===== config.mk =====
export PLATFORM = asap7
export DESIGN_NAME = mem_arbiter
export DESIGN_NICKNAME = d
export VERILOG_FILES = /design/src/rtl/mem_arbiter_pkg.sv /design/src/rtl/mem_arbiter_resp_pipe.sv /design/src/rtl/mem_arbiter.sv
export SDC_FILE = /design/constraint.sdc
export NUM_CORES = 1
export LEC_CHECK = 0
export BUFFER_PORTS_ARGS = -buffer_cell BUFx2_ASAP7_75t_R
export CAP_MARGIN = 25
export CORE_MARGIN = 2
export CORE_UTILIZATION = 38
export CORNER = TC
export CTS_CLUSTER_SIZE = 24
export DETAILED_ROUTE_END_ITERATION = 8
export GPL_TIMING_DRIVEN = 0
export PLACE_DENSITY_LB_ADDON = 0.3
export SLEW_MARGIN = 30
export SYNTH_ARGS = -nofsm -noshare
export SYNTH_HDL_FRONTEND = slang
export SYNTH_SLANG_ARGS = --single-unit

===== constraint.sdc =====
# times in ps, capacitances in fF
create_clock -name clk -period 245 [get_ports clk]
set_input_delay 12.25 -clock clk [delete_from_list [all_inputs] [get_ports clk]]
set_output_delay 12.25 -clock clk [all_outputs]
set_load 1 [all_outputs]

===== src/rtl/mem_arbiter_pkg.sv =====
// -----------------------------------------------------------------------------
// mem_arbiter_pkg
//   Shared types for the instruction/data memory arbiter.
//   mem_owner_t : which core port issued a memory read.
//   mem_tag_t   : one response-tracking entry {valid, owner}.
//   TAG_NONE    : empty entry, pushed for idle cycles and writes.
// -----------------------------------------------------------------------------
package mem_arbiter_pkg;

  typedef enum logic {
    OWN_I = 1'b0,
    OWN_D = 1'b1
  } mem_owner_t;

  typedef struct packed {
    logic       valid;
    mem_owner_t owner;
  } mem_tag_t;

  localparam mem_tag_t TAG_NONE = '{valid: 1'b0, owner: OWN_I};

endpackage


===== src/rtl/mem_arbiter_resp_pipe.sv =====
// -----------------------------------------------------------------------------
// mem_resp_pipe
//   RD_LATENCY-deep shift register of read tags that tracks which port owns
//   each read in flight, so m_rdata can be steered back when it arrives.
// Ports
//   clk, rst   clock, asynchronous active-low reset
//   push       tag entering the pipe this cycle (TAG_NONE if no read)
//   kill       flush fetch reads already in the pipe; suppress i_rvalid now
//   i_rvalid   tail entry is a live fetch read
//   d_rvalid   tail entry is a data-port load
// -----------------------------------------------------------------------------
module mem_resp_pipe
  import mem_arbiter_pkg::*;
#(
  parameter int RD_LATENCY = 1
) (
  input  logic     clk,
  input  logic     rst,
  input  mem_tag_t push,
  input  logic     kill,
  output logic     i_rvalid,
  output logic     d_rvalid
);

  mem_tag_t stage [RD_LATENCY];
  mem_tag_t tail;

  // NOTE: this small tag array is reset, unlike a data RAM, because a stale
  // valid bit would surface as a spurious rvalid after reset is released.
  always_ff @(posedge clk or negedge rst) begin
    if (!rst) begin
      for (int k = 0; k < RD_LATENCY; k++) stage[k] <= TAG_NONE;
    end else begin
      // NOTE: non-blocking assignments let every stage shift on the old value
      // of its neighbour, independent of statement order.
      // The head entry is this cycle's grant and is never killed.
      stage[0] <= push;
      for (int k = 1; k < RD_LATENCY; k++) begin
        stage[k] <= (kill && stage[k-1].owner == OWN_I) ? TAG_NONE : stage[k-1];
      end
    end
  end

  assign tail     = stage[RD_LATENCY-1];
  assign i_rvalid = tail.valid && (tail.owner == OWN_I) && !kill;
  assign d_rvalid = tail.valid && (tail.owner == OWN_D);

endmodule


===== src/rtl/mem_arbiter.sv =====
// -----------------------------------------------------------------------------
// mem_arbiter
//   Shares one synchronous single-port SRAM between the core's fetch (i_*)
//   and data (d_*) ports. One combinational grant per cycle, fully pipelined.
//   The data port wins ties unless it has been granted STARVE_MAX times in a
//   row while a fetch was waiting; then the fetch is forced through.
// Ports
//   clk, rst                 clock, asynchronous active-low reset
//   i_req/i_addr/i_kill      fetch request, address, in-flight fetch flush
//   i_gnt/i_rvalid/i_rdata   fetch grant and read response
//   d_req/d_addr/d_we/d_wdata data request (d_we == 0 is a load)
//   d_gnt/d_rvalid/d_rdata   data grant and load response
//   m_en/m_addr/m_we/m_wdata memory strobe and request fields
//   m_rdata                  memory read data, RD_LATENCY after a read strobe
// -----------------------------------------------------------------------------
module mem_arbiter
  import mem_arbiter_pkg::*;
#(
  parameter int ADDR_W     = 32,
  parameter int DATA_W     = 32,
  parameter int RD_LATENCY = 1,
  parameter int STARVE_MAX = 4
) (
  input  logic              clk,
  input  logic              rst,
  input  logic              i_req,
  input  logic [ADDR_W-1:0] i_addr,
  input  logic              i_kill,
  output logic              i_gnt,
  output logic              i_rvalid,
  output logic [DATA_W-1:0] i_rdata,
  input  logic              d_req,
  input  logic [ADDR_W-1:0] d_addr,
  input  logic [3:0]        d_we,
  input  logic [DATA_W-1:0] d_wdata,
  output logic              d_gnt,
  output logic              d_rvalid,
  output logic [DATA_W-1:0] d_rdata,
  output logic              m_en,
  output logic [ADDR_W-1:0] m_addr,
  output logic [3:0]        m_we,
  output logic [DATA_W-1:0] m_wdata,
  input  logic [DATA_W-1:0] m_rdata
);

  localparam int STREAK_W = $clog2(STARVE_MAX + 1);

  logic [STREAK_W-1:0] streak;
  logic                force_i;
  mem_tag_t            push;

  assign force_i = (streak == STREAK_W'(STARVE_MAX));

  // Grants are gated by reset so nothing reaches the memory while rst is low.
  always_comb begin
    // NOTE: every always_comb output gets a default first, so no path can
    // leave it unassigned and infer a latch.
    i_gnt = 1'b0;
    d_gnt = 1'b0;
    if (rst) begin
      if (i_req && (!d_req || force_i)) i_gnt = 1'b1;
      else if (d_req)                   d_gnt = 1'b1;
    end
  end

  // Consecutive D grants while a fetch waits; saturates at STARVE_MAX.
  always_ff @(posedge clk or negedge rst) begin
    if (!rst)                       streak <= '0;
    else if (!i_req || i_gnt)       streak <= '0;
    else if (d_gnt && !force_i)     streak <= streak + 1'b1;
  end

  // Memory mux: idle cycles present the D-port address/data with no write.
  assign m_en    = i_gnt | d_gnt;
  assign m_addr  = i_gnt ? i_addr : d_addr;
  assign m_we    = d_gnt ? d_we : 4'b0000;
  assign m_wdata = d_wdata;

  // Writes complete at grant and never produce a response.
  always_comb begin
    push       = TAG_NONE;
    push.valid = i_gnt || (d_gnt && d_we == 4'b0000);
    push.owner = i_gnt ? OWN_I : OWN_D;
  end

  mem_resp_pipe #(
    .RD_LATENCY(RD_LATENCY)
  ) u_resp_pipe (
    .clk      (clk),
    .rst      (rst),
    .push     (push),
    .kill     (i_kill),
    .i_rvalid (i_rvalid),
    .d_rvalid (d_rvalid)
  );

  assign i_rdata = m_rdata;
  assign d_rdata = m_rdata;

endmodule


==> results of run 1 <==
-- per-layer routing --
layer  GRT usage  vias to the layer above
M6             0                        0
M3         0.171                      443
M1             -                     1548
M5        0.0705                        0
M4        0.0675                      169
M2         0.165                     1881
M7             0                        -
-- kinds of logic after synthesis --
logic type             count (synthesis)  share of synthesized area
AO/OA/AOI/OAI                         42                      0.160
XOR/XNOR                               1                    0.00508
buffers and inverters                135                      0.329
flip-flops                             5                     0.0601
other                                  1                    0.00139
AND/OR/NAND/NOR                      148                      0.445
-- registers in the layout, indices dropped and copies added (netlist names) --
register           flops
streak                 3
u_resp_pipe.stage      2
-- power breakdown --
part / switching, mW / leakage (nW) / total, mW / internal [mW]
registers: 0.000802 / 0.794 / 0.0180 / 0.0172
clock network: 0.0102 / 0.273 / 0.0265 / 0.0163
logic: 0.0793 / 46.5 / 0.204 / 0.125
total: 0.0903 / 47.5 / 0.248 / 0.158
-- stage by stage --
| step | setup WS, ps | TNS [ps] | power, mW |
|---|---|---|---|
| CTS | -22.6 | -667 | 0.250 |
| finish | -22.8 | -650 | 0.248 |
| global placement | -3.41 | -50.1 | 0.206 |
| global route | -29.9 | -930 | 0.259 |
| floorplan | 30.9 | 0 | 0.127 |
| detailed placement | -4.56 | -85.9 | 0.209 |
-- timing repair --
item	4_1_cts	5_1_grt
pin swaps	19	5
setup buffers	3	1
cloned	1	0
gates resized for setup	58	4
hold buffers	2	0
endpoints found under the hold margin	5	0
setup endpoints to repair	38	39
-- critical path, delay by kind of cell (launching register included) --
kind / cells / cell delay (ps)
flip-flops: 1 / 72
AND/OR/NAND/NOR: 2 / 64
buffers and inverters: 2 / 48
AO/OA/AOI/OAI: 1 / 33
-- synthesized netlist by cell type, drive strengths merged --
cell type	instances	area, sq um
AO21	3	0.262
AO32	1	0.117
TIEHI	1	0.0437
AND3	35	3.06
AOI21	1	0.117
INV	8	0.365
OA31	2	0.437
DFFASRHQN	5	1.90
NAND2	4	0.408
NOR2	3	0.262
AND2	40	3.56
AND4	33	3.37
BUF	127	10.0
OR4	33	3.37
OA21	2	0.204
XOR2	1	0.160
OA211	32	3.73
AOI211	1	0.175
-- worst max path at each step --
stage / to / cells past startpoint / slack [ps]
3_3_place_gp: m_addr[13] / 5 / -3
5_1_grt: m_addr[22] / 5 / -30
6_report: m_addr[28] / 5 / -23
4_1_cts: m_addr[8] / 5 / -23
3_5_place_dp: m_addr[8] / 5 / -5
2_1_floorplan: m_addr[10] / 4 / 31
-- layout make-up --
cell class                      instances  area [sq um]  share of cell area
Tie cell                                5         0.219             0.00429
Tap cell                               66          1.92              0.0377
Timing Repair Buffer                  216          16.5               0.323
Sequential cell                         5          1.90              0.0372
Clock buffer                            4         0.292             0.00572
Multi-Input combinational cell        191          19.3               0.378
Inverter                                8         0.365             0.00715
Buffer                                127          10.5               0.206
==> summary.txt, run 1 <==
Route
  • Vias/cell: 6.50
  • 1st-iter DRT viols: 103
  • Wl on M2: 446 um
  • First-pass DRT Iterations: 3
  • Top layer in use: M5
  • Final wirelength: 1.47 mm
  • Vias: 4041
  • M4 wire length: 236 um
  • M3 WL post-DR: 597 um
  • Wire length per cell: 2.37 um
  • Remaining antenna violation count after routing: 0
  • Residual DRC: 0

Min path
  • Worst Hold Launch: i_req
  • Hold endpoint: streak[1]
  • Worst Hold Path Cells: 2
  • HP Class: primary input to flip-flop

Timing
  • Worst slew pin tran: 48.5 ps
  • Hold_ws: 3.52 ps
  • Crit path time final: 268 ps
  • Relative slew slack: 0.849
  • FMAX: 3.73 GHz
  • Final setup viols: 37
  • Setup slack after layout: -22.8 ps
  • Worst clock skew: 1.67 ps
  • Final hold violation count: 0
  • Fin crit share: 1.09
  • Max Slew Vio Count: 0
  • RSZ-0062 raised after global routing: true

Layout
  • Area delta synth->final: 61.6%
  • Final instance area: 51.0 sq um
  • Final core utilization: 0.635
  • Layout Cells excl Fill: 622
  • Most frequent cells in the layout: 286 x BUFx2, 47 x BUFx3, 38 x AND2x2
  • Layout Nets: 694
  • FILL cells: 512
  • Layout cell share with drive strength beyond 1: 0.766
  • Most common library cell in the layout ignoring fill and taps: BUFx2
  • Ant. Diodes: 0

Floorplanning
  • Die area: 172 sq um
  • Core box area: 80.4 sq um
  • Die X: 13.1 um
  • Site Rows: 33
  • Die H: 13.1 um
  • Ports: 274
  • Initial Util: 0.393

GRT
  • Total congestion overflow: 0
  • GR Util All Layers: 0.0953
  • Largest net degree at the start of global routing: 11
  • First-pass GRT wire length: 2.15 mm
  • Vias in the first global route: 3944

Yosys
  • Yosys warning count: 1
  • Mean Syn Cell Area: 0.0950 sq um
  • Synth Instances: 332
  • Cell Area, Synth: 31.6 sq um
  • Distinct cells, synth: 24
  • Post-synthesis sequential area ratio: 0.0601
  • Synthesized flop and latch total: 5

Run status
  • Failing checks: negative setup slack
  • Outcome: finished with violations

Place
  • IO buf count: 209
  • Routability cong.: 0.566
  • Placed cells: 611
  • Placed inst area: 48.9 sq um
  • DP HPWL: 1.28 mm

Critical path
  • Crit. Startpoint: streak[1]
  • Worst EP arrival: 256 ps
  • CP max stage delay: 72 ps
  • FF-to-FF Start: streak[1]
  • CP Class: flip-flop to output pin
  • Setup crit start kind: flip-flop
  • Worst EP required: 233 ps
  • R2R Path End: streak[2]
  • CP cell instances: NAND2x2, BUFx6f, OA211x2, OR4x1, BUFx3
  • CP endpoint kind: output pin
  • Worst Reg2Reg Path Length in Cells: 5
  • FF-to-FF setup slack: 35 ps
  • CP Max Fanout: 10
  • Slowest library cell on the worst path: DFFASRHQNx1

Power
  • PwrDens: 4870 nW/um^2
  • LEAKAGE: 47.5 nW
  • Peak supply drop: 1.30 mV

CTS
  • Reg clk slew, reported paths: 13 ps
  • CTS tree: done
  • CTS Root Cell: BUFx2
  • Worst skew pair latency: 36 ps
  • TritonCTS buffer count: 3
  • CTS sink count: 5
  • H-tree depth: 1
  • Longest Clk Path Bufs: 2

Job
  • Max_cap viols: 0
Power figures use the tool's default switching activity.
==> run 2, diff against run 1 <==
SKIP_CTS_REPAIR_TIMING = 1   (was not set)
==> run 2 against run 1 <==
- the flow still finishes with violations (negative setup slack)
- register-to-register slack worse by 8 ps
- clock skew about the same
- sequential power about the same
- largest power group unchanged
- worst setup slack got worse by 5.7 ps
- highest routed layer unchanged
- worst hold slack worse by 0.065 ps
- final cell count is 0.16% lower
- non-clock buffer count fell by 1
- power is 1.3% lower
- critical endpoint unchanged
- first-iteration DRC count is 7.8% lower
- final area shrank 0.89%
- largest cell class unchanged
==> summary.txt, run 2 (same netlist as run 1, synthesis figures left out) <==
Critical path
  • CP endpoint kind: output pin
  • Worst Reg2Reg Path Length in Cells: 5
  • CP Max Fanout: 10
  • CP cell instances: NAND2x2, BUFx6f, OA211x2, OR4x1, BUFx3
  • Worst EP arrival: 261 ps
  • Slowest library cell on the worst path: DFFASRHQNx1
  • CP max stage delay: 77 ps
  • CP Class: flip-flop to output pin
  • Setup crit start kind: flip-flop
  • Worst EP required: 233 ps

Timing
  • Max Slew Vio Count: 0
  • Worst slew pin tran: 59.0 ps
  • Fin crit share: 1.12
  • RSZ-0062 raised after global routing: true
  • Setup slack after layout: -28.4 ps
  • Final setup viols: 37
  • Setup_tns: -891 ps
  • Worst clock skew: 1.69 ps
  • Final hold violation count: 0
  • FMAX: 3.66 GHz
  • Relative slew slack: 0.816
  • Crit path time final: 273 ps
  • Hold_ws: 3.46 ps

Route
  • 1st-iter DRT viols: 95
  • M4 wire length: 224 um
  • Vias: 4065
  • Residual DRC: 0
  • M3 WL post-DR: 596 um
  • Remaining antenna violation count after routing: 0
  • Vias/cell: 6.55
  • Final wirelength: 1.47 mm
  • First-pass DRT Iterations: 4
  • Wire length per cell: 2.36 um
  • Wl on M2: 457 um

Floorplanning
  • Die area: 172 sq um
  • Site Rows: 33
  • Die X: 13.1 um
  • Core box area: 80.4 sq um
  • Ports: 274
  • Initial Util: 0.393
  • Die H: 13.1 um

Power
  • Peak supply drop: 1.25 mV
  • Internal: 156 uW
  • Sw power: 89.7 uW
  • Seq pwr share: 0.074
  • PwrDens: 4850 nW/um^2
  • Clock share of power: 0.108
  • Part of the power in combinational logic: 0.819
  • LEAKAGE: 46.4 nW
  • Switching part of the total power: 0.366
  • Pwr Total: 245 uW

CTS
  • CTS tree: done
  • H-tree depth: 1
  • CTS Root Cell: BUFx2
  • TritonCTS buffer count: 3
  • Longest Clk Path Bufs: 2
  • CTS sink count: 5
  • Worst skew pair latency: 36 ps
  • Reg clk slew, reported paths: 13 ps

Place
  • IO buf count: 209
  • DP HPWL: 1.28 mm
  • Pre-CTS WS: -4.56 ps
  • Placed cells: 611
  • Placed inst area: 48.9 sq um
  • Routability cong.: 0.566

Layout
  • Area delta synth->final: 60.2%
  • Layout Nets: 693
  • Layout cell share with drive strength beyond 1: 0.768
  • Top flop regs: streak (3), u_resp_pipe.stage (2)
  • Layout Cells excl Fill: 621
  • Most frequent cells in the layout: 292 x BUFx2, 46 x BUFx3, 38 x AND2x2
  • Final core utilization: 0.629
  • Ant. Diodes: 0
  • Most common library cell in the layout ignoring fill and taps: BUFx2
  • Final instance area: 50.5 sq um
  • Max FFs per register: 3
  • Biggest register: streak

GRT
  • Total congestion overflow: 0
  • First-pass GRT wire length: 2.13 mm
  • Largest net degree at the start of global routing: 11
  • GR Util All Layers: 0.0944
  • Vias in the first global route: 3893

Job
  • Max_cap viols: 0

Run status
  • Outcome: finished with violations
  • Failing checks: negative setup slack

Min path
  • Worst Hold Path Cells: 2
  • HP Class: primary input to flip-flop
==> run 2: final cells by class <==
| cell class | count | area [sq um] |
|---|---|---|
| clock buffers | 4 | 0.292 |
| inverters | 8 | 0.365 |
| repair buffers | 215 | 16.3 |
| fillers | 506 | 29.8 |
| plain buffers | 127 | 10.3 |
| well taps | 66 | 1.92 |
| flip-flops and latches | 5 | 1.90 |
| multi-input cells | 191 | 19.3 |
| tie cells | 5 | 0.219 |
==> run 2: routing by layer <==
layer,vias to the layer above,track usage,share of wire
M7,-,0,0
M6,0,0,0
M5,0,0.0670,0.13
M4,171,0.0686,0.15
M3,418,0.169,0.41
M2,1930,0.165,0.31
M1,1546,-,-
==> run 2: worst paths after layout <==
check / start / endpoint / slack, ps
worst max-delay path: streak[1] / m_addr[28] / -28
worst min-delay path: i_req / streak[1] / 3
worst max register to register: streak[2] / streak[2] / 27
worst min register to register: streak[0] / streak[0] / 96
max in group asynchronous: rst / streak[0] / 225
min in group asynchronous: rst / u_resp_pipe.stage[1] / 4
==> run 2: power by group through the flow <==
stage	combinational [mW]	sequential [mW]	clock (mW)
finish	0.201	0.0181	0.0265
global route	0.209	0.0181	0.0280
CTS	0.190	0.0181	0.0270
detailed placement	0.190	0.0184	0
global placement	0.188	0.0184	0
floorplan	0.108	0.0183	0
==> run 2: worst max-delay path, delay by kind of cell, from the launching register on <==
kind | cells | cell delay [ps]
compound gates | 1 | 33
buf+inv | 2 | 47
flops | 1 | 77
simple gates | 2 | 64
